## src/rtl/palm_pkg.sv

```systemverilog
// ---------------------------------------------------------------------------
// palm_pkg
// Shared definitions for the palm scan controller:
//   IMG_W, IMG_H  - default frame geometry in pixels / lines
//   WDOG_CYCLES   - default idle-pixel timeout in clocks (used only when the
//                   design is built with PALM_SCAN_WATCHDOG_EN)
//   state_t       - controller FSM state encoding
// ---------------------------------------------------------------------------
package palm_pkg;

    localparam int IMG_W       = 160;
    localparam int IMG_H       = 120;
    localparam int WDOG_CYCLES = 4096;

    // IDLE is encoded as zero so the debug state output reads 0 in reset.
    typedef enum logic [2:0] {
        ST_IDLE     = 3'd0,
        ST_ARM      = 3'd1,
        ST_WAIT_SOF = 3'd2,
        ST_SCAN     = 3'd3,
        ST_DONE     = 3'd4
    } state_t;

endpackage

```

## src/rtl/palm_pixel_counter.sv

```systemverilog
// ---------------------------------------------------------------------------
// palm_pixel_counter
// Row/column tracker for the pixel stream.
//   clk, rst   - clock, asynchronous active-low reset
//   clear      - the pixel in this cycle is (0,0)
//   inc        - a pixel is accepted in this cycle
//   row, col   - coordinates of the pixel in this cycle
//   last       - the pixel accepted in this cycle is (IMG_H-1, IMG_W-1)
// The registers hold the coordinate of the next pixel to arrive; row/col
// are therefore combinational so the accepted pixel sees its own position.
// clear together with inc means "this pixel is the origin", so the stored
// position advances to (0,1).
// ---------------------------------------------------------------------------
module palm_pixel_counter #(
    parameter int IMG_W = palm_pkg::IMG_W,
    parameter int IMG_H = palm_pkg::IMG_H
) (
    input  logic       clk,
    input  logic       rst,
    input  logic       clear,
    input  logic       inc,
    output logic [7:0] row,
    output logic [7:0] col,
    output logic       last
);

    localparam logic [7:0] COL_MAX = 8'(IMG_W - 1);
    localparam logic [7:0] ROW_MAX = 8'(IMG_H - 1);

    logic [7:0] r_row;
    logic [7:0] r_col;
    logic [7:0] w_row_base;
    logic [7:0] w_col_base;
    logic [7:0] w_row_nxt;
    logic [7:0] w_col_nxt;

    always_comb begin
        w_row_base = clear ? 8'd0 : r_row;
        w_col_base = clear ? 8'd0 : r_col;
        w_row_nxt  = w_row_base;
        w_col_nxt  = w_col_base;
        if (inc) begin
            if (w_col_base == COL_MAX) begin
                w_col_nxt = 8'd0;
                w_row_nxt = (w_row_base == ROW_MAX) ? 8'd0 : w_row_base + 8'd1;
            end else begin
                w_col_nxt = w_col_base + 8'd1;
            end
        end
    end

    assign row  = w_row_base;
    assign col  = w_col_base;
    assign last = inc & (w_row_base == ROW_MAX) & (w_col_base == COL_MAX);

    always_ff @(posedge clk or negedge rst) begin
        if (!rst) begin
            r_row <= 8'd0;
            r_col <= 8'd0;
        end else begin
            r_row <= w_row_nxt;
            r_col <= w_col_nxt;
        end
    end

endmodule

```

## src/rtl/palm_scan_controller.sv

```systemverilog
// ---------------------------------------------------------------------------
// palm_scan_controller
// Sequences one palm capture: clears the identification datapath, waits
// for start of frame, streams pixels with coordinates into the datapath and
// returns the detected palm geometry (or a not-found / timeout status).
//
// Optional feature: define PALM_SCAN_WATCHDOG_EN to add an idle-pixel
// watchdog that ends the capture with res_timeout=1 after WDOG_CYCLES
// consecutive clocks without pix_valid in WAIT_SOF/SCAN. Without it,
// res_timeout is tied to 0 and the controller waits indefinitely.
//
// Ports:
//   clk, rst                 - clock, asynchronous active-low reset
//   start                    - capture request (honoured in IDLE only)
//   sof, pix_valid, pix_obj  - segmented pixel stream
//   pid_found/width/height   - palm detection result from the datapath
//   pid_clear                - one-cycle datapath clear
//   pid_en                   - pixel accept enable to the datapath
//   pid_obj                  - pix_obj forwarded, gated by pid_en
//   pix_row, pix_col         - coordinates of the pixel in this cycle
//   res_valid/res_ready      - result handshake
//   res_found, res_timeout   - result status
//   res_width, res_height    - latched palm geometry
//   busy                     - state is not IDLE
//   dbg_state                - current FSM state
//
// Result handshake: res_valid is high for the whole DONE state and all
// res_* outputs are held stable while it is high; a transfer happens on a
// rising edge where res_valid & res_ready, after which res_valid drops.
// ---------------------------------------------------------------------------
module palm_scan_controller #(
    parameter int IMG_W       = palm_pkg::IMG_W,
    parameter int IMG_H       = palm_pkg::IMG_H,
    parameter int WDOG_CYCLES = palm_pkg::WDOG_CYCLES
) (
    input  logic       clk,
    input  logic       rst,
    input  logic       start,
    input  logic       sof,
    input  logic       pix_valid,
    input  logic       pix_obj,
    input  logic       pid_found,
    input  logic [7:0] pid_width,
    input  logic [7:0] pid_height,
    output logic       pid_clear,
    output logic       pid_en,
    output logic       pid_obj,
    output logic [7:0] pix_row,
    output logic [7:0] pix_col,
    output logic       res_valid,
    input  logic       res_ready,
    output logic       res_found,
    output logic       res_timeout,
    output logic [7:0] res_width,
    output logic [7:0] res_height,
    output logic       busy,
    output logic [2:0] dbg_state
);

    import palm_pkg::*;

    state_t     r_state;
    state_t     w_state_nxt;

    logic       r_res_found;
    logic [7:0] r_res_width;
    logic [7:0] r_res_height;
    logic       w_res_found_nxt;
    logic [7:0] w_res_width_nxt;
    logic [7:0] w_res_height_nxt;

    logic       w_pix_start;
    logic       w_cnt_clear;
    logic       w_cnt_inc;
    logic       w_last;
    logic       w_wdog_hit;

    assign w_pix_start = sof & pix_valid;

`ifdef PALM_SCAN_WATCHDOG_EN
    localparam int WDW = $clog2(WDOG_CYCLES + 1);

    logic           r_res_timeout;
    logic           w_res_timeout_nxt;
    logic [WDW-1:0] r_wdog_cnt;
    logic           w_wdog_active;

    assign w_wdog_active = (r_state == ST_WAIT_SOF) || (r_state == ST_SCAN);
    // Fires on the WDOG_CYCLES-th consecutive idle clock.
    assign w_wdog_hit    = w_wdog_active & ~pix_valid &
                           (r_wdog_cnt == WDW'(WDOG_CYCLES - 1));

    // Outside WAIT_SOF/SCAN the counter sits at zero, which gives the clear
    // on state entry; the WAIT_SOF->SCAN step always carries a pixel.
    always_ff @(posedge clk or negedge rst) begin
        if (!rst) begin
            r_wdog_cnt <= '0;
        end else if (!w_wdog_active || pix_valid) begin
            r_wdog_cnt <= '0;
        end else begin
            r_wdog_cnt <= r_wdog_cnt + 1'b1;
        end
    end

    assign res_timeout = r_res_timeout;
`else
    assign w_wdog_hit  = 1'b0;
    assign res_timeout = 1'b0;
`endif

    palm_pixel_counter #(
        .IMG_W (IMG_W),
        .IMG_H (IMG_H)
    ) u_pixel_counter (
        .clk   (clk),
        .rst   (rst),
        .clear (w_cnt_clear),
        .inc   (w_cnt_inc),
        .row   (pix_row),
        .col   (pix_col),
        .last  (w_last)
    );

    always_ff @(posedge clk or negedge rst) begin
        if (!rst) begin
            r_state      <= ST_IDLE;
            r_res_found  <= 1'b0;
            r_res_width  <= 8'd0;
            r_res_height <= 8'd0;
`ifdef PALM_SCAN_WATCHDOG_EN
            r_res_timeout <= 1'b0;
`endif
        end else begin
            r_state      <= w_state_nxt;
            r_res_found  <= w_res_found_nxt;
            r_res_width  <= w_res_width_nxt;
            r_res_height <= w_res_height_nxt;
`ifdef PALM_SCAN_WATCHDOG_EN
            r_res_timeout <= w_res_timeout_nxt;
`endif
        end
    end

    always_comb begin
        w_state_nxt      = r_state;
        w_res_found_nxt  = r_res_found;
        w_res_width_nxt  = r_res_width;
        w_res_height_nxt = r_res_height;
`ifdef PALM_SCAN_WATCHDOG_EN
        w_res_timeout_nxt = r_res_timeout;
`endif
        pid_clear   = 1'b0;
        pid_en      = 1'b0;
        w_cnt_clear = 1'b0;
        w_cnt_inc   = 1'b0;

        case (r_state)
            ST_IDLE: begin
                if (start) begin
                    w_state_nxt = ST_ARM;
                end
            end

            ST_ARM: begin
                pid_clear        = 1'b1;
                w_cnt_clear      = 1'b1;
                w_res_found_nxt  = 1'b0;
                w_res_width_nxt  = 8'd0;
                w_res_height_nxt = 8'd0;
`ifdef PALM_SCAN_WATCHDOG_EN
                w_res_timeout_nxt = 1'b0;
`endif
                w_state_nxt      = ST_WAIT_SOF;
            end

            ST_WAIT_SOF: begin
                if (w_pix_start) begin
                    // Frame entry pixel is (0,0) and goes to the datapath.
                    w_cnt_clear = 1'b1;
                    w_cnt_inc   = 1'b1;
                    pid_en      = 1'b1;
                    w_state_nxt = ST_SCAN;
                end else if (w_wdog_hit) begin
                    w_res_found_nxt = 1'b0;
`ifdef PALM_SCAN_WATCHDOG_EN
                    w_res_timeout_nxt = 1'b1;
`endif
                    w_state_nxt     = ST_DONE;
                end
            end

            ST_SCAN: begin
                if (w_pix_start) begin
                    // Resync: the datapath is cleared in this cycle, so the
                    // new origin pixel is withheld from it.
                    pid_clear   = 1'b1;
                    w_cnt_clear = 1'b1;
                    w_cnt_inc   = 1'b1;
                end else if (pix_valid) begin
                    pid_en    = 1'b1;
                    w_cnt_inc = 1'b1;
                end

                // Priority: detection, then end of frame, then watchdog.
                if (pid_found) begin
                    w_res_found_nxt  = 1'b1;
                    w_res_width_nxt  = pid_width;
                    w_res_height_nxt = pid_height;
                    w_state_nxt      = ST_DONE;
                end else if (w_last) begin
                    w_res_found_nxt  = 1'b0;
                    w_res_width_nxt  = 8'd0;
                    w_res_height_nxt = 8'd0;
                    w_state_nxt      = ST_DONE;
                end else if (w_wdog_hit) begin
                    w_res_found_nxt  = 1'b0;
                    w_res_width_nxt  = 8'd0;
                    w_res_height_nxt = 8'd0;
`ifdef PALM_SCAN_WATCHDOG_EN
                    w_res_timeout_nxt = 1'b1;
`endif
                    w_state_nxt      = ST_DONE;
                end
            end

            ST_DONE: begin
                if (res_ready) begin
                    w_state_nxt = ST_IDLE;
                end
            end

            default: begin
                w_state_nxt = ST_IDLE;
            end
        endcase
    end

    // Gated so the datapath only sees object bits of accepted pixels.
    assign pid_obj    = pix_obj & pid_en;
    assign res_valid  = (r_state == ST_DONE);
    assign res_found  = r_res_found;
    assign res_width  = r_res_width;
    assign res_height = r_res_height;
    assign busy       = (r_state != ST_IDLE);
    assign dbg_state  = r_state;

endmodule

```

## config.mk

```make
export PLATFORM = asap7
export DESIGN_NAME = palm_scan_controller
export DESIGN_NICKNAME = d
export VERILOG_FILES = /design/src/rtl/palm_pkg.sv /design/src/rtl/palm_pixel_counter.sv /design/src/rtl/palm_scan_controller.sv
export SDC_FILE = /design/constraint.sdc
export NUM_CORES = 1
export LEC_CHECK = 0
export ABC_AREA = 1
export CAP_MARGIN = 20
export CORE_MARGIN = 2.5
export CORE_UTILIZATION = 36
export CORNER = TC
export DETAILED_ROUTE_END_ITERATION = 6
export DONT_BUFFER_PORTS = 1
export GPL_ROUTABILITY_DRIVEN = 0
export HOLD_SLACK_MARGIN = 15.0
export PLACE_DENSITY = 0.64
export SYNTH_ARGS = -nofsm -noshare
export SYNTH_HDL_FRONTEND = slang
export SYNTH_SLANG_ARGS = --single-unit
```

## constraint.sdc

```tcl
# times in ps, capacitances in fF
create_clock -name clk -period 830 [get_ports clk]
set_input_delay 124.5 -clock clk [delete_from_list [all_inputs] [get_ports clk]]
set_output_delay 124.5 -clock clk [all_outputs]
set_load 0.5 [all_outputs]
```

# Word-level counts from Yosys, hierarchy flattened
# Cells that the tools add are included.
dict set report totals {
  reg_bits 36
  input_bits 24
}
dict set report op_classes {
  addsub 2
  eq_ne 10
  n_mux 29
  bitwise_logic 4
  reduce_logical 6
}
# operator count
set ops {}
lappend ops {{two-way mux 8 bit} 10}
lappend ops {{case mux 8 bit (2 select lines)} 2}
lappend ops {{adder 8 x 1 -> 8 bit, second input constant} 2}
lappend ops {{two-way mux 3 bit} 5}
lappend ops {{case mux 3 bit (5 select lines)} 1}
lappend ops {{case mux 1 bit (2 select lines)} 5}
lappend ops {{== test 8 x 7 -> 1 bit, second input constant} 1}
lappend ops {{== test 8 bit, second input constant} 1}
lappend ops {{== test 3 x 2 -> 1 bit, second input constant} 2}
lappend ops {{two-way mux 1 bit} 6}
lappend ops {{AND 1 bit} 4}
lappend ops {{!= test 2 bit, second input constant} 2}
lappend ops {{AND reduction 4 bit} 1}
lappend ops {{== test 3 x 1 -> 1 bit, second input constant} 1}
lappend ops {{== test 3 bit, second input constant} 1}
lappend ops {{zero test 3 bit} 1}
lappend ops {{!= test 3 x 2 -> 1 bit, second input constant} 1}
lappend ops {{nonzero test 3 bit} 1}
lappend ops {{!= test 2 x 1 -> 1 bit, second input constant} 1}
lappend ops {{AND reduction 2 bit} 1}
lappend ops {{nonzero test 2 bit} 1}
lappend ops {{OR reduction 2 bit} 1}

# Depth between registers and ports, before layout
# Gate-level depths: netlist of the first run.
dict set report depth {
  word_depth 10
  mapped_depth 11
}

# Cells and area by module
# From an unflattened synthesis of the first run, not the netlist that was laid out.
dict set report hier_totals {
  cells_unflattened 216
  area_unflattened_um2 31.507
}
# mod instances cells_per_inst area_per_inst_um2
set modules_own_cells {}
lappend modules_own_cells {palm_pixel_counter 1 113 16.082}
lappend modules_own_cells {palm_scan_controller 1 103 15.426}

# Worst setup path before layout of the first run
# OpenSTA, ideal clock, no wires.
dict set report synth_timing {
  path_type {input port to flip-flop}
  startpoint {input port sof}
  endpoint {register r_res_found (netlist: res_found)}
  setup_ps 26.9
  t_arrival_ps 369.2
  required_ps 803.1
  slack_ps 433.8
  stages 9
  path_buffers 1
  path_cell_list {AOI21x1 > OAI21x1 > NOR2x2 > NAND3x1 > INVx1 > NAND2x2 > AOI21x1 > BUFx6f > OAI21x1}
}
dict set report synth_via {
  elab_chain_len 9
}
# item line
set synth_lines {}
lappend synth_lines {{start, declared} palm_scan_controller.sv:39} ;# input logic sof,
lappend synth_lines {{AND 1 bit *} palm_scan_controller.sv:78} ;# assign w_pix_start = sof & pix_valid;
lappend synth_lines {{two-way mux 1 bit} {palm_scan_controller.sv:177, palm_scan_controller.sv:193}}
lappend synth_lines {{case mux 1 bit (2 select lines)} palm_scan_controller.sv:157} ;# case (r_state)
lappend synth_lines {{two-way mux 8 bit} palm_pixel_counter.sv:38} ;# w_row_base = clear ? 8'd0 : r_row;
lappend synth_lines {{== test 8 x 7 -> 1 bit} palm_pixel_counter.sv:54} ;# assign last = inc & (w_row_base == ROW_MAX) & (w_col_base == COL_MAX);
lappend synth_lines {{AND 1 bit} palm_pixel_counter.sv:54}
lappend synth_lines {{AND 1 bit *} palm_pixel_counter.sv:54}
lappend synth_lines {{!= test 3 x 2 -> 1 bit (no line) *} -}
lappend synth_lines {{AND reduction 2 bit (no line) *} -}
lappend synth_lines {{end signal, assigned} palm_scan_controller.sv:135} ;# r_res_found <= w_res_found_nxt;
lappend synth_lines {{end, declared} palm_scan_controller.sv:65} ;# logic r_res_found;
# Every way passes the cells marked *; elsewhere a longest branch is shown, timed or not.
# A chain may end at the register's enable or synchronous reset.

# Final worst setup path of the first run
dict set report layout_timing {
  startpoint {register r_state[1] (netlist: dbg_state[1])}
  endpoint {output port pix_row[4]}
}
dict set report layout_via {
  elab_chain_len 4
}
# item line
set layout_lines {}
lappend layout_lines {{start, declared} palm_scan_controller.sv:62} ;# state_t r_state;
lappend layout_lines {{start signal, assigned} palm_scan_controller.sv:134} ;# r_state <= w_state_nxt;
lappend layout_lines {{== test 3 x 2 -> 1 bit} palm_scan_controller.sv:157}
lappend layout_lines {{OR reduction 2 bit (no line)} -}
lappend layout_lines {{case mux 1 bit (2 select lines) *} palm_scan_controller.sv:157}
lappend layout_lines {{two-way mux 8 bit *} palm_pixel_counter.sv:38}
lappend layout_lines {{end, declared} palm_scan_controller.sv:48} ;# output logic [7:0] pix_row,
# Marks and branches as above.

==> results.py, run 1 <==
metrics = {
    "status": {
        "run_status": "finished, final reports clean",
    },
    "clocking": {
        "clkSlewWorstSetupHoldPaths_ps": 36,
        "cells_resized_by_post_cts_repair": 0,
        "cts_tree": "done",
        "postCtsSetupBuffers": 0,
        "source_to_sink_clock_delay_at_the_later_pin_of_the_worst_skew_pair_ps": 54,
        "tritoncts_num_sinks": 36,
        "number_of_buffers_inserted_during_clock_tree_synthesis": 5,
        "count_of_hold_buffers_inserted_by_post_cts_repair": 0,
        "cts_buffer_depth": 2,
        "clock-root-buffer": "BUFx2_ASAP7_75t_R",
        "cts_max_level": 2,
    },
    "grt": {
        "grt.m2_usage_pct": 8.14,
        "groute.layer.m3.usage_pct": 7.57,
        "global_route_wire_length_before_repair_um": 1130,
        "grtUsagem4_pct": 2.76,
        "grt_overflow_total": 0,
        "grt_usage_pct": 4.34,
        "grt_pass1_vias": 1957,
        "grt_max_degree": 37,
        "busiest_layer": "M2",
    },
    "yosys": {
        "synth.top_cells.by_area": "DFFASRHQNx1_ASAP7_75t_R 42%, OAI21x1_ASAP7_75t_R 11%, NOR2x1_ASAP7_75t_R 7.7%, NAND2x1_ASAP7_75t_R 7.2%, INVx1_ASAP7_75t_R 6.4%",
        "yosys_most_used_dff": "DFFASRHQNx1_ASAP7_75t_R",
        "number_of_storage_elements_in_the_synthesis_netlist": 36,
        "yosys.cell_count.top_type": "INVx1_ASAP7_75t_R",
        "netlist_area_before_placement_um2": 32.8,
        "synth_seq_area_share_pct": 41.6,
        "synth_largest_type_area_fraction_pct": 41.6,
        "yosysWarningCount": 1,
        "synth_area_per_cell_um2": 0.134,
        "yosys-top-cells-count": "48 x INVx1_ASAP7_75t_R, 36 x DFFASRHQNx1_ASAP7_75t_R, 31 x OAI21x1_ASAP7_75t_R",
        "ys_async_sr_fraction_pct": 100,
        "biggest_area_consumer_among_synthesized_cells": "DFFASRHQNx1_ASAP7_75t_R",
        "ys_types": 26,
        "syn-instance-count": 244,
    },
    "sta": {
        "setup_viol": 0,
        "finClkSkew_ps": 5.39,
        "fin_tns_setup_ps": 0,
        "report.final.hold_viol_count": 0,
        "slew_violations": 0,
        "fin_ws_ps": 357,
        "fin_crit_period_ps": 473,
        "worstMarginPinSlew_ps": 125,
        "max_freq_ghz": 2.12,
        "maxSlewHeadroom_pct": 60.8,
        "portion_of_the_clock_cycle_consumed_by_the_worst_path_in_the_final_layout_pct": 57.0,
        "grt_setup_unrepaired": "no",
    },
    "placement": {
        "post-dp-hpwl_um": 611,
        "place.port_buffers": 0,
        "post-place-ws_ps": 401,
    },
    "worst_setup_path": {
        "timing.reg2reg.worst_path_depth": 10,
        "critical_path_data_required_time_ps": 706,
        "worst_path_most_repeated_cell": "NOR2x1_ASAP7_75t_R",
        "cp.arrival_ps": 348,
        "critical_path.max_stage_delay_ps": 97,
        "path_delay_family": "simple AND/OR/NAND/NOR gates",
        "path_cells": "AOI21x1 > NOR2x1 > NOR2x1",
        "cp.buffers_inverters": 0,
        "crit_cells": 3,
        "critPathCaptureType": "output port",
        "crit_path_max_fanout": 11,
        "worstReg2RegStart": "dbg_state[1]",
        "path_class": "register to output port",
        "crit_path_top_delay_cell": "DFFASRHQNx1_ASAP7_75t_R",
        "worst_setup_path_startpoint": "dbg_state[1]",
        "cp_launch_type": "register",
    },
    "routing": {
        "avgRoutedWirePerCell_um": 2.13,
        "detail-route-antenna-nets": 0,
        "drc": 0,
        "detailedRoute.firstPassIterationCount": 2,
        "detailroute.wirelength.m3_um": 325,
        "first_iter_violations": 56,
        "detail_route.wirelength.m2_um": 244,
        "drt_wl_total_um": 745,
        "routed-via-count": 2095,
        "wl_m4_um": 93,
        "viasPerCell": 5.99,
    },
    "floorplan": {
        "io-pin-count": 66,
        "std_cell_rows": 34,
        "die-area_um2": 212,
        "chipWidth_um": 14.5,
        "initial_core_util_pct": 37.6,
        "die_height_um": 14.5,
        "core_area_um2": 87.2,
    },
    "layout": {
        "drive_above_1_share_pct": 10.6,
        "diodes": 0,
        "fillerInstances": 479,
        "num-nets-final": 305,
        "layout-area-overhead-vs-synth_pct": 11.5,
    },
    "pwr": {
        "power.share.combinational_pct": 43.6,
        "total_power_w": 0.000164,
        "pwr-share-clk_pct": 18.6,
        "switching_share_pct": 47.5,
        "vdd.ir_drop.worst_uv": 1320,
        "sequentialPowerShare_pct": 37.8,
        "leak_pwr_nw": 22.6,
        "power_density_mw_per_mm2": 4490,
        "switchingPower_w": 0.0000781,
        "cellInternalPower_w": 0.0000863,
    },
    "flow_run": {
        "maxCapViolations": 0,
    },
    "min_path": {
        "timing.hold.worst.class": "input port to async pin",
    },
}
-- worst paths after layout --
| kind | endpoint | slack, ps |
|---|---|---|
| setup / recovery | pix_row[4] | 357 |
| hold / removal | res_width[0] | 39 |
| setup reg to reg | res_width[6] | 418 |
| hold reg to reg | res_height[0] | 54 |
| max in group asynchronous | u_pixel_counter.r_col[7] | 767 |
| min in group clk | res_height[0] | 54 |
-- kinds of logic (layout without fill, tap and decap cells) --
kind of cell | Yosys count | after routing | share of synthesized area [%]
AO/OA/AOI/OAI | 54 | 54 | 18.6
XOR/XNOR | 4 | 4 | 1.96
buffers and inverters | 58 | 61 | 9.20
flip-flops | 36 | 36 | 41.6
other | 2 | 37 | 0.267
AND/OR/NAND/NOR | 90 | 90 | 28.4
-- layout by cell type (no fill, tap or decap), drive strengths merged --
master     Yosys  routed
OR4            1       1
NOR3           4       4
XOR2           4       4
INV           52      53
AND3           4       4
AND2           6       6
NOR2          31      31
OAI22          1       1
NAND3         11      11
NAND2         28      28
OA21           3       3
AOI21         13      13
TIEHI          1      36
TIELO          1       1
AO21           6       6
BUF            6       8
AND4           1       1
OAI21         31      31
DFFASRHQN     36      36
OR3            4       4
-- stage by stage --
stage | utilization [%] | hold slack [ps] | std cells | area, µm²
CTS | 41.9 | 37.2 | 350 | 36.6
finish | 41.9 | 39.5 | 350 | 36.6
detailed placement | 41.1 | 56.6 | 342 | 35.9
global placement | 40.9 | 56.0 | 341 | 35.7
global route | 41.9 | 33.3 | 350 | 36.6
floorplan | - | 54.9 | 279 | 34.3
-- layer usage --
| layer | part of all wire, % | vias to the layer above |
|---|---|---|
| M7 | 0 | - |
| M6 | 0 | 0 |
| M5 | 11 | 0 |
| M4 | 12 | 48 |
| M3 | 44 | 106 |
| M2 | 33 | 1152 |
| M1 | - | 789 |
-- registers in the layout, summed over array words and instances, names as in the netlist --
register	cells
u_pixel_counter.r_col	8
res_width	8
dbg_state	3
res_found	1
res_height	8
u_pixel_counter.r_row	8
-- cell type report --
class                           instances  area (µm²)  area share [%]
Multi-Input combinational cell        148        16.1            43.9
Sequential cell                        36        13.6            37.3
Inverter                               52        2.36            6.46
Tap cell                               68        1.98            5.42
Tie cell                               37        1.62            4.42
Clock buffer                            7       0.642            1.75
Timing Repair Buffer                    1       0.204           0.558
Clock inverter                          1      0.0729           0.199
-- power by group through the flow --
stage          registers, W  clock network [W]  logic [W]
6_report          0.0000621          0.0000306  0.0000717
5_1_grt           0.0000631          0.0000330  0.0000778
4_1_cts           0.0000623          0.0000317  0.0000739
3_5_place_dp      0.0000637                  0  0.0000739
3_3_place_gp      0.0000635                  0  0.0000702
2_1_floorplan     0.0000602                  0  0.0000691
Power figures use the tool's default switching activity.
==> run 2: changes to the inputs <==
clock period = 480 ps   (was 830 ps; I/O delays follow)
==> results.py, run 2 (synthesized netlist as in run 1, its figures left out) <==
metrics = {
    "status": {
        "run_status": "finished, final reports clean",
    },
    "worst_setup_path": {
        "crit_path_top_delay_cell": "DFFASRHQNx1_ASAP7_75t_R",
        "worst_path_most_repeated_cell": "NOR2x1_ASAP7_75t_R",
        "critical_path.max_stage_delay_ps": 96,
        "path_class": "register to output port",
        "timing.reg2reg.worst_path_depth": 10,
        "cp.arrival_ps": 350,
        "crit-reg2reg-capture": "res_height[1]",
        "worstReg2RegStart": "dbg_state[1]",
        "cp_launch_type": "register",
        "path_delay_family": "flip-flops",
        "rrSetupSlack_ps": 74,
        "path_cells": "AOI21x1 > NOR2x1 > BUFx3 > NOR2x1",
        "cp.buffers_inverters": 1,
        "critPathCaptureType": "output port",
        "crit_path_max_fanout": 7,
        "critical_path_data_required_time_ps": 408,
    },
    "clocking": {
        "postCtsSetupBuffers": 0,
        "count_of_hold_buffers_inserted_by_post_cts_repair": 8,
        "cts_buffer_depth": 2,
        "cells_resized_by_post_cts_repair": 0,
        "cts_tree": "done",
        "cts_max_level": 2,
        "clock-root-buffer": "BUFx2_ASAP7_75t_R",
        "source_to_sink_clock_delay_at_the_later_pin_of_the_worst_skew_pair_ps": 53,
        "number_of_buffers_inserted_during_clock_tree_synthesis": 5,
        "clkSlewWorstSetupHoldPaths_ps": 35,
        "tritoncts_num_sinks": 36,
    },
    "routing": {
        "routed-via-count": 2184,
        "detail-route-antenna-nets": 0,
        "detailedRoute.firstPassIterationCount": 4,
        "viasPerCell": 5.93,
        "drc": 0,
        "first_iter_violations": 56,
        "avgRoutedWirePerCell_um": 2.08,
        "drt_wl_total_um": 764,
    },
    "grt": {
        "grt_usage_pct": 4.38,
        "grt_overflow_total": 0,
        "grt_max_degree": 37,
        "grt_pass1_vias": 2057,
        "global_route_wire_length_before_repair_um": 1170,
    },
    "pwr": {
        "vdd.ir_drop.worst_uv": 2470,
        "total_power_w": 0.000291,
        "leak_pwr_nw": 23.9,
        "power_density_mw_per_mm2": 7690,
    },
    "layout": {
        "stdcell_count": 368,
        "num-nets-final": 323,
        "diodes": 0,
        "most-common-layout-cells": "48 x INVx1_ASAP7_75t_R, 36 x DFFASRHQNx1_ASAP7_75t_R, 36 x TIEHIx1_ASAP7_75t_R, 31 x OAI21x1_ASAP7_75t_R, 29 x NOR2x1_ASAP7_75t_R",
        "drive_above_1_share_pct": 16.0,
        "layout-area-overhead-vs-synth_pct": 15.6,
        "most_common_library_cell_in_the_layout_ignoring_fill_and_taps": "INVx1_ASAP7_75t_R",
    },
    "sta": {
        "fin_tns_setup_ps": 0,
        "worstMarginPinSlew_ps": 160,
        "setup_viol": 0,
        "finClkSkew_ps": 5.62,
        "max_freq_ghz": 2.37,
        "fin_crit_period_ps": 422,
        "maxSlewHeadroom_pct": 50.1,
        "report.final.hold_viol_count": 0,
        "grt_setup_unrepaired": "no",
        "portion_of_the_clock_cycle_consumed_by_the_worst_path_in_the_final_layout_pct": 87.9,
        "slew_violations": 0,
    },
    "floorplan": {
        "io-pin-count": 66,
        "chipWidth_um": 14.5,
        "initial_core_util_pct": 37.6,
        "core_area_um2": 87.2,
        "die-area_um2": 212,
        "die_height_um": 14.5,
        "std_cell_rows": 34,
    },
    "min_path": {
        "timing.hold.worst.class": "input port to register",
        "timing.hold.worst.start": "start",
        "timing.hold.worst_endpoint": "dbg_state[1]",
        "worstHoldPathCells": 2,
    },
    "placement": {
        "dpl.cell_count": 343,
        "post-dp-hpwl_um": 629,
        "place.port_buffers": 0,
    },
    "flow_run": {
        "maxCapViolations": 0,
    },
}
==> run 2: how the worst max path moves through the flow <==
| stage | from | endpoint | depth (start not counted) |
|---|---|---|---|
| 3_5_place_dp | dbg_state[1] | res_width[6] | 10 |
| 6_report | dbg_state[1] | pix_col[6] | 4 |
| 5_1_grt | dbg_state[1] | pix_col[6] | 4 |
| 3_3_place_gp | dbg_state[1] | res_height[1] | 9 |
| 4_1_cts | dbg_state[1] | pix_col[6] | 4 |
| 2_1_floorplan | dbg_state[0] | res_found | 10 |
==> run 2: area by class of cell <==
| type | instances | area (µm²) |
|---|---|---|
| Clock inverter | 1 | 0.0729 |
| Fill cell | 452 | 49.3 |
| Sequential cell | 36 | 13.6 |
| Tap cell | 68 | 1.98 |
| Timing Repair Buffer | 19 | 1.53 |
| Tie cell | 37 | 1.62 |
| Multi-Input combinational cell | 148 | 16.1 |
| Clock buffer | 7 | 0.642 |
| Inverter | 52 | 2.36 |
==> run 2: report_power, final <==
group | switching [W] | internal (W)
sequential | 0.0000191 | 0.0000887
combinational | 0.0000892 | 0.0000420
clock | 0.0000302 | 0.0000222
total | 0.000139 | 0.000153
==> run 2: metal layers <==
metal | track usage [%] | vias up | wire length (µm)
M5 | 2.67 | 0 | 62
M7 | 0 | - | 0
M6 | 0 | 0 | 0
M4 | 2.07 | 46 | 83
M3 | 7.95 | 127 | 339
M2 | 8.90 | 1186 | 279
M1 | - | 825 | -
==> run 2: through the flow <==
stage / hold slack, ps / area (µm²) / worst slack (ps) / utilization (%)
5_1_grt: 16.7 / 37.9 / 40.4 / 43.4
6_report: 20.9 / 37.9 / 58.1 / 43.4
4_1_cts: 15.4 / 37.3 / 55.2 / 42.7
3_3_place_gp: 51.9 / 35.8 / 77.7 / 41.0
2_1_floorplan: 50.8 / 34.3 / 119 / -
3_5_place_dp: 52.0 / 36.0 / 77.4 / 41.2
==> run 2: worst register-to-register path, stage delays in order, from the launching register on <==
cell	delay [ps]
DFFASRHQNx1_ASAP7_75t_R	96
INVx2_ASAP7_75t_R	33
OAI21x1_ASAP7_75t_R	32
OAI21x1_ASAP7_75t_R	36
NOR2x2_ASAP7_75t_R	28
NAND3x1_ASAP7_75t_R	27
INVx1_ASAP7_75t_R	19
NAND2x2_ASAP7_75t_R	27
AOI21x1_ASAP7_75t_R	32
BUFx10_ASAP7_75t_R	39
OAI21x1_ASAP7_75t_R	19
==> run 3: changes to the inputs <==
CTS_BUF_LIST = BUFx8_ASAP7_75t_R BUFx16f_ASAP7_75t_R   (was not set)
PLACE_DENSITY = 0.65   (was 0.64)
SLEW_MARGIN = 20   (was not set)
clock period = 360 ps   (was 480 ps; I/O delays follow)
==> results.py, run 3 (synthesized netlist as in run 1, its figures left out) <==
metrics = {
    "status": {
        "run_status": "finished, final reports clean",
    },
    "layout": {
        "layout-area-overhead-vs-synth_pct": 20.3,
        "most-common-layout-cells": "49 x INVx1_ASAP7_75t_R, 36 x DFFASRHQNx1_ASAP7_75t_R, 36 x TIEHIx1_ASAP7_75t_R, 31 x OAI21x1_ASAP7_75t_R, 28 x NOR2x1_ASAP7_75t_R",
        "num-nets-final": 337,
        "stdcell_count": 382,
        "drive_above_1_share_pct": 19.7,
        "diodes": 0,
        "most_common_library_cell_in_the_layout_ignoring_fill_and_taps": "INVx1_ASAP7_75t_R",
        "design_area_um2": 39.5,
    },
    "grt": {
        "busiest_layer": "M3",
        "grt.m2_usage_pct": 8.17,
        "grt_pass1_vias": 2164,
        "grt_overflow_total": 0,
        "grt_max_degree": 37,
        "groute.layer.m3.usage_pct": 8.96,
        "grtUsagem4_pct": 2.35,
        "global_route_wire_length_before_repair_um": 1180,
        "grt_usage_pct": 4.43,
    },
    "sta": {
        "finClkSkew_ps": 2.31,
        "maxSlewHeadroom_pct": 49.2,
        "report.final.hold_viol_count": 0,
        "max_freq_ghz": 2.89,
        "worstMarginPinSlew_ps": 163,
        "fin_tns_setup_ps": 0,
        "fin_crit_period_ps": 346,
        "slew_violations": 0,
        "finalHoldWorstSlack_ps": 19.7,
        "setup_viol": 0,
        "grt_setup_unrepaired": "no",
        "portion_of_the_clock_cycle_consumed_by_the_worst_path_in_the_final_layout_pct": 96.2,
    },
    "pwr": {
        "switchingPower_w": 0.000194,
        "power.share.combinational_pct": 46.9,
        "power_density_mw_per_mm2": 11100,
        "switching_share_pct": 44.2,
        "vdd.ir_drop.worst_uv": 3830,
        "cellInternalPower_w": 0.000245,
        "leak_pwr_nw": 26.1,
        "sequentialPowerShare_pct": 32.3,
        "pwr-share-clk_pct": 20.9,
    },
    "worst_setup_path": {
        "path_class": "register to register",
        "critPathCaptureType": "register",
        "cp_launch_type": "register",
        "critical_path_data_required_time_ps": 388,
        "cp.arrival_ps": 375,
        "crit_path_max_fanout": 17,
    },
    "routing": {
        "detailroute.wirelength.m3_um": 368,
        "wl_m4_um": 86,
        "drc": 0,
        "viasPerCell": 5.79,
        "drt_wl_total_um": 755,
        "detail-route-antenna-nets": 0,
        "detail_route.wirelength.m2_um": 248,
        "routed-via-count": 2213,
        "first_iter_violations": 61,
        "detailedRoute.firstPassIterationCount": 4,
        "avgRoutedWirePerCell_um": 1.98,
    },
    "floorplan": {
        "initial_core_util_pct": 37.6,
        "io-pin-count": 66,
        "std_cell_rows": 34,
        "die_height_um": 14.5,
        "die-area_um2": 212,
        "chipWidth_um": 14.5,
        "core_area_um2": 87.2,
    },
    "clocking": {
        "clkSlewWorstSetupHoldPaths_ps": 16,
        "source_to_sink_clock_delay_at_the_later_pin_of_the_worst_skew_pair_ps": 48,
        "cts_tree": "done",
        "cts_buffer_depth": 2,
        "number_of_buffers_inserted_during_clock_tree_synthesis": 5,
        "clock-root-buffer": "BUFx8_ASAP7_75t_R",
        "tritoncts_num_sinks": 36,
        "cts_max_level": 2,
    },
    "min_path": {
        "timing.hold.worst.class": "input port to register",
    },
    "placement": {
        "placedInstanceArea_um2": 36.5,
        "dpl.cell_count": 350,
        "place.port_buffers": 0,
        "post-dp-hpwl_um": 625,
    },
    "flow_run": {
        "maxCapViolations": 0,
    },
}
run 3: timing repair:
action / in CTS / in global routing
hold buffers: 18 / 0
endpoints found under the hold margin: 53 / 0
gates resized for setup: 1 / 0
pin swaps: 1 / 0
endpoints found under the setup margin: 2 / 17
setup buffers: 0 / 6
run 3: worst max-delay path, cell delays in order, from the launching register on:
cell,delay [ps]
DFFASRHQNx1_ASAP7_75t_R,79
INVx2_ASAP7_75t_R,18
OAI21x1_ASAP7_75t_R,24
BUFx3_ASAP7_75t_R,29
OAI21x1_ASAP7_75t_R,13
NOR2x1_ASAP7_75t_R,25
NAND2x1_ASAP7_75t_R,29
NOR2x2_ASAP7_75t_R,16
NAND2x2_ASAP7_75t_R,26
AOI21x1_ASAP7_75t_R,16
BUFx6f_ASAP7_75t_R,30
OAI21x1_ASAP7_75t_R,16
run 3: final timing paths:
check / startpoint / to / slack, ps / depth (start not counted)
max in group asynchronous: rst / u_pixel_counter.r_col[5] / 293 / 1
min in group asynchronous: rst / res_height[4] / 31 / 1
min: res_ready / dbg_state[2] / 20 / 2
max reg2reg: dbg_state[0] / res_height[2] / 14 / 11
min reg2reg: res_width[3] / res_width[3] / 56 / 1
max: dbg_state[0] / res_height[2] / 14 / 11
run 3: final cells by class:
class	instances	area, µm²
tie	37	1.62
clock inverter	3	0.175
timing repair buffer	33	2.68
inverter	52	2.36
sequential	36	13.6
tap	68	1.98
fill	498	47.8
clock buffer	5	0.875
multi-input combinational	148	16.1
run 3: per-layer routing:
metal	vias up	share of wire [%]
M7	-	0
M6	0	0
M5	0	6.9
M4	48	11
M3	121	49
M2	1191	33
M1	853	-
run 3: power groups by stage:
| stage | clock network (W) | logic [W] | registers [W] |
|---|---|---|---|
| 4_1_cts | 0.0000938 | 0.000193 | 0.000142 |
| 2_1_floorplan | 0 | 0.000159 | 0.000139 |
| 5_1_grt | 0.0000972 | 0.000220 | 0.000143 |
| 6_report | 0.0000916 | 0.000206 | 0.000142 |
| 3_5_place_dp | 0 | 0.000185 | 0.000144 |
| 3_3_place_gp | 0 | 0.000183 | 0.000144 |
run 3: through the flow:
step	util [%]	worst slack, ps	power (W)
after floorplan	-	-0.883	0.000298
after CTS	44.6	6.11	0.000429
after detailed placement	41.8	7.30	0.000329
after global placement	41.8	17.9	0.000327
final	45.2	13.5	0.000439
after global routing	45.2	0.927	0.000460
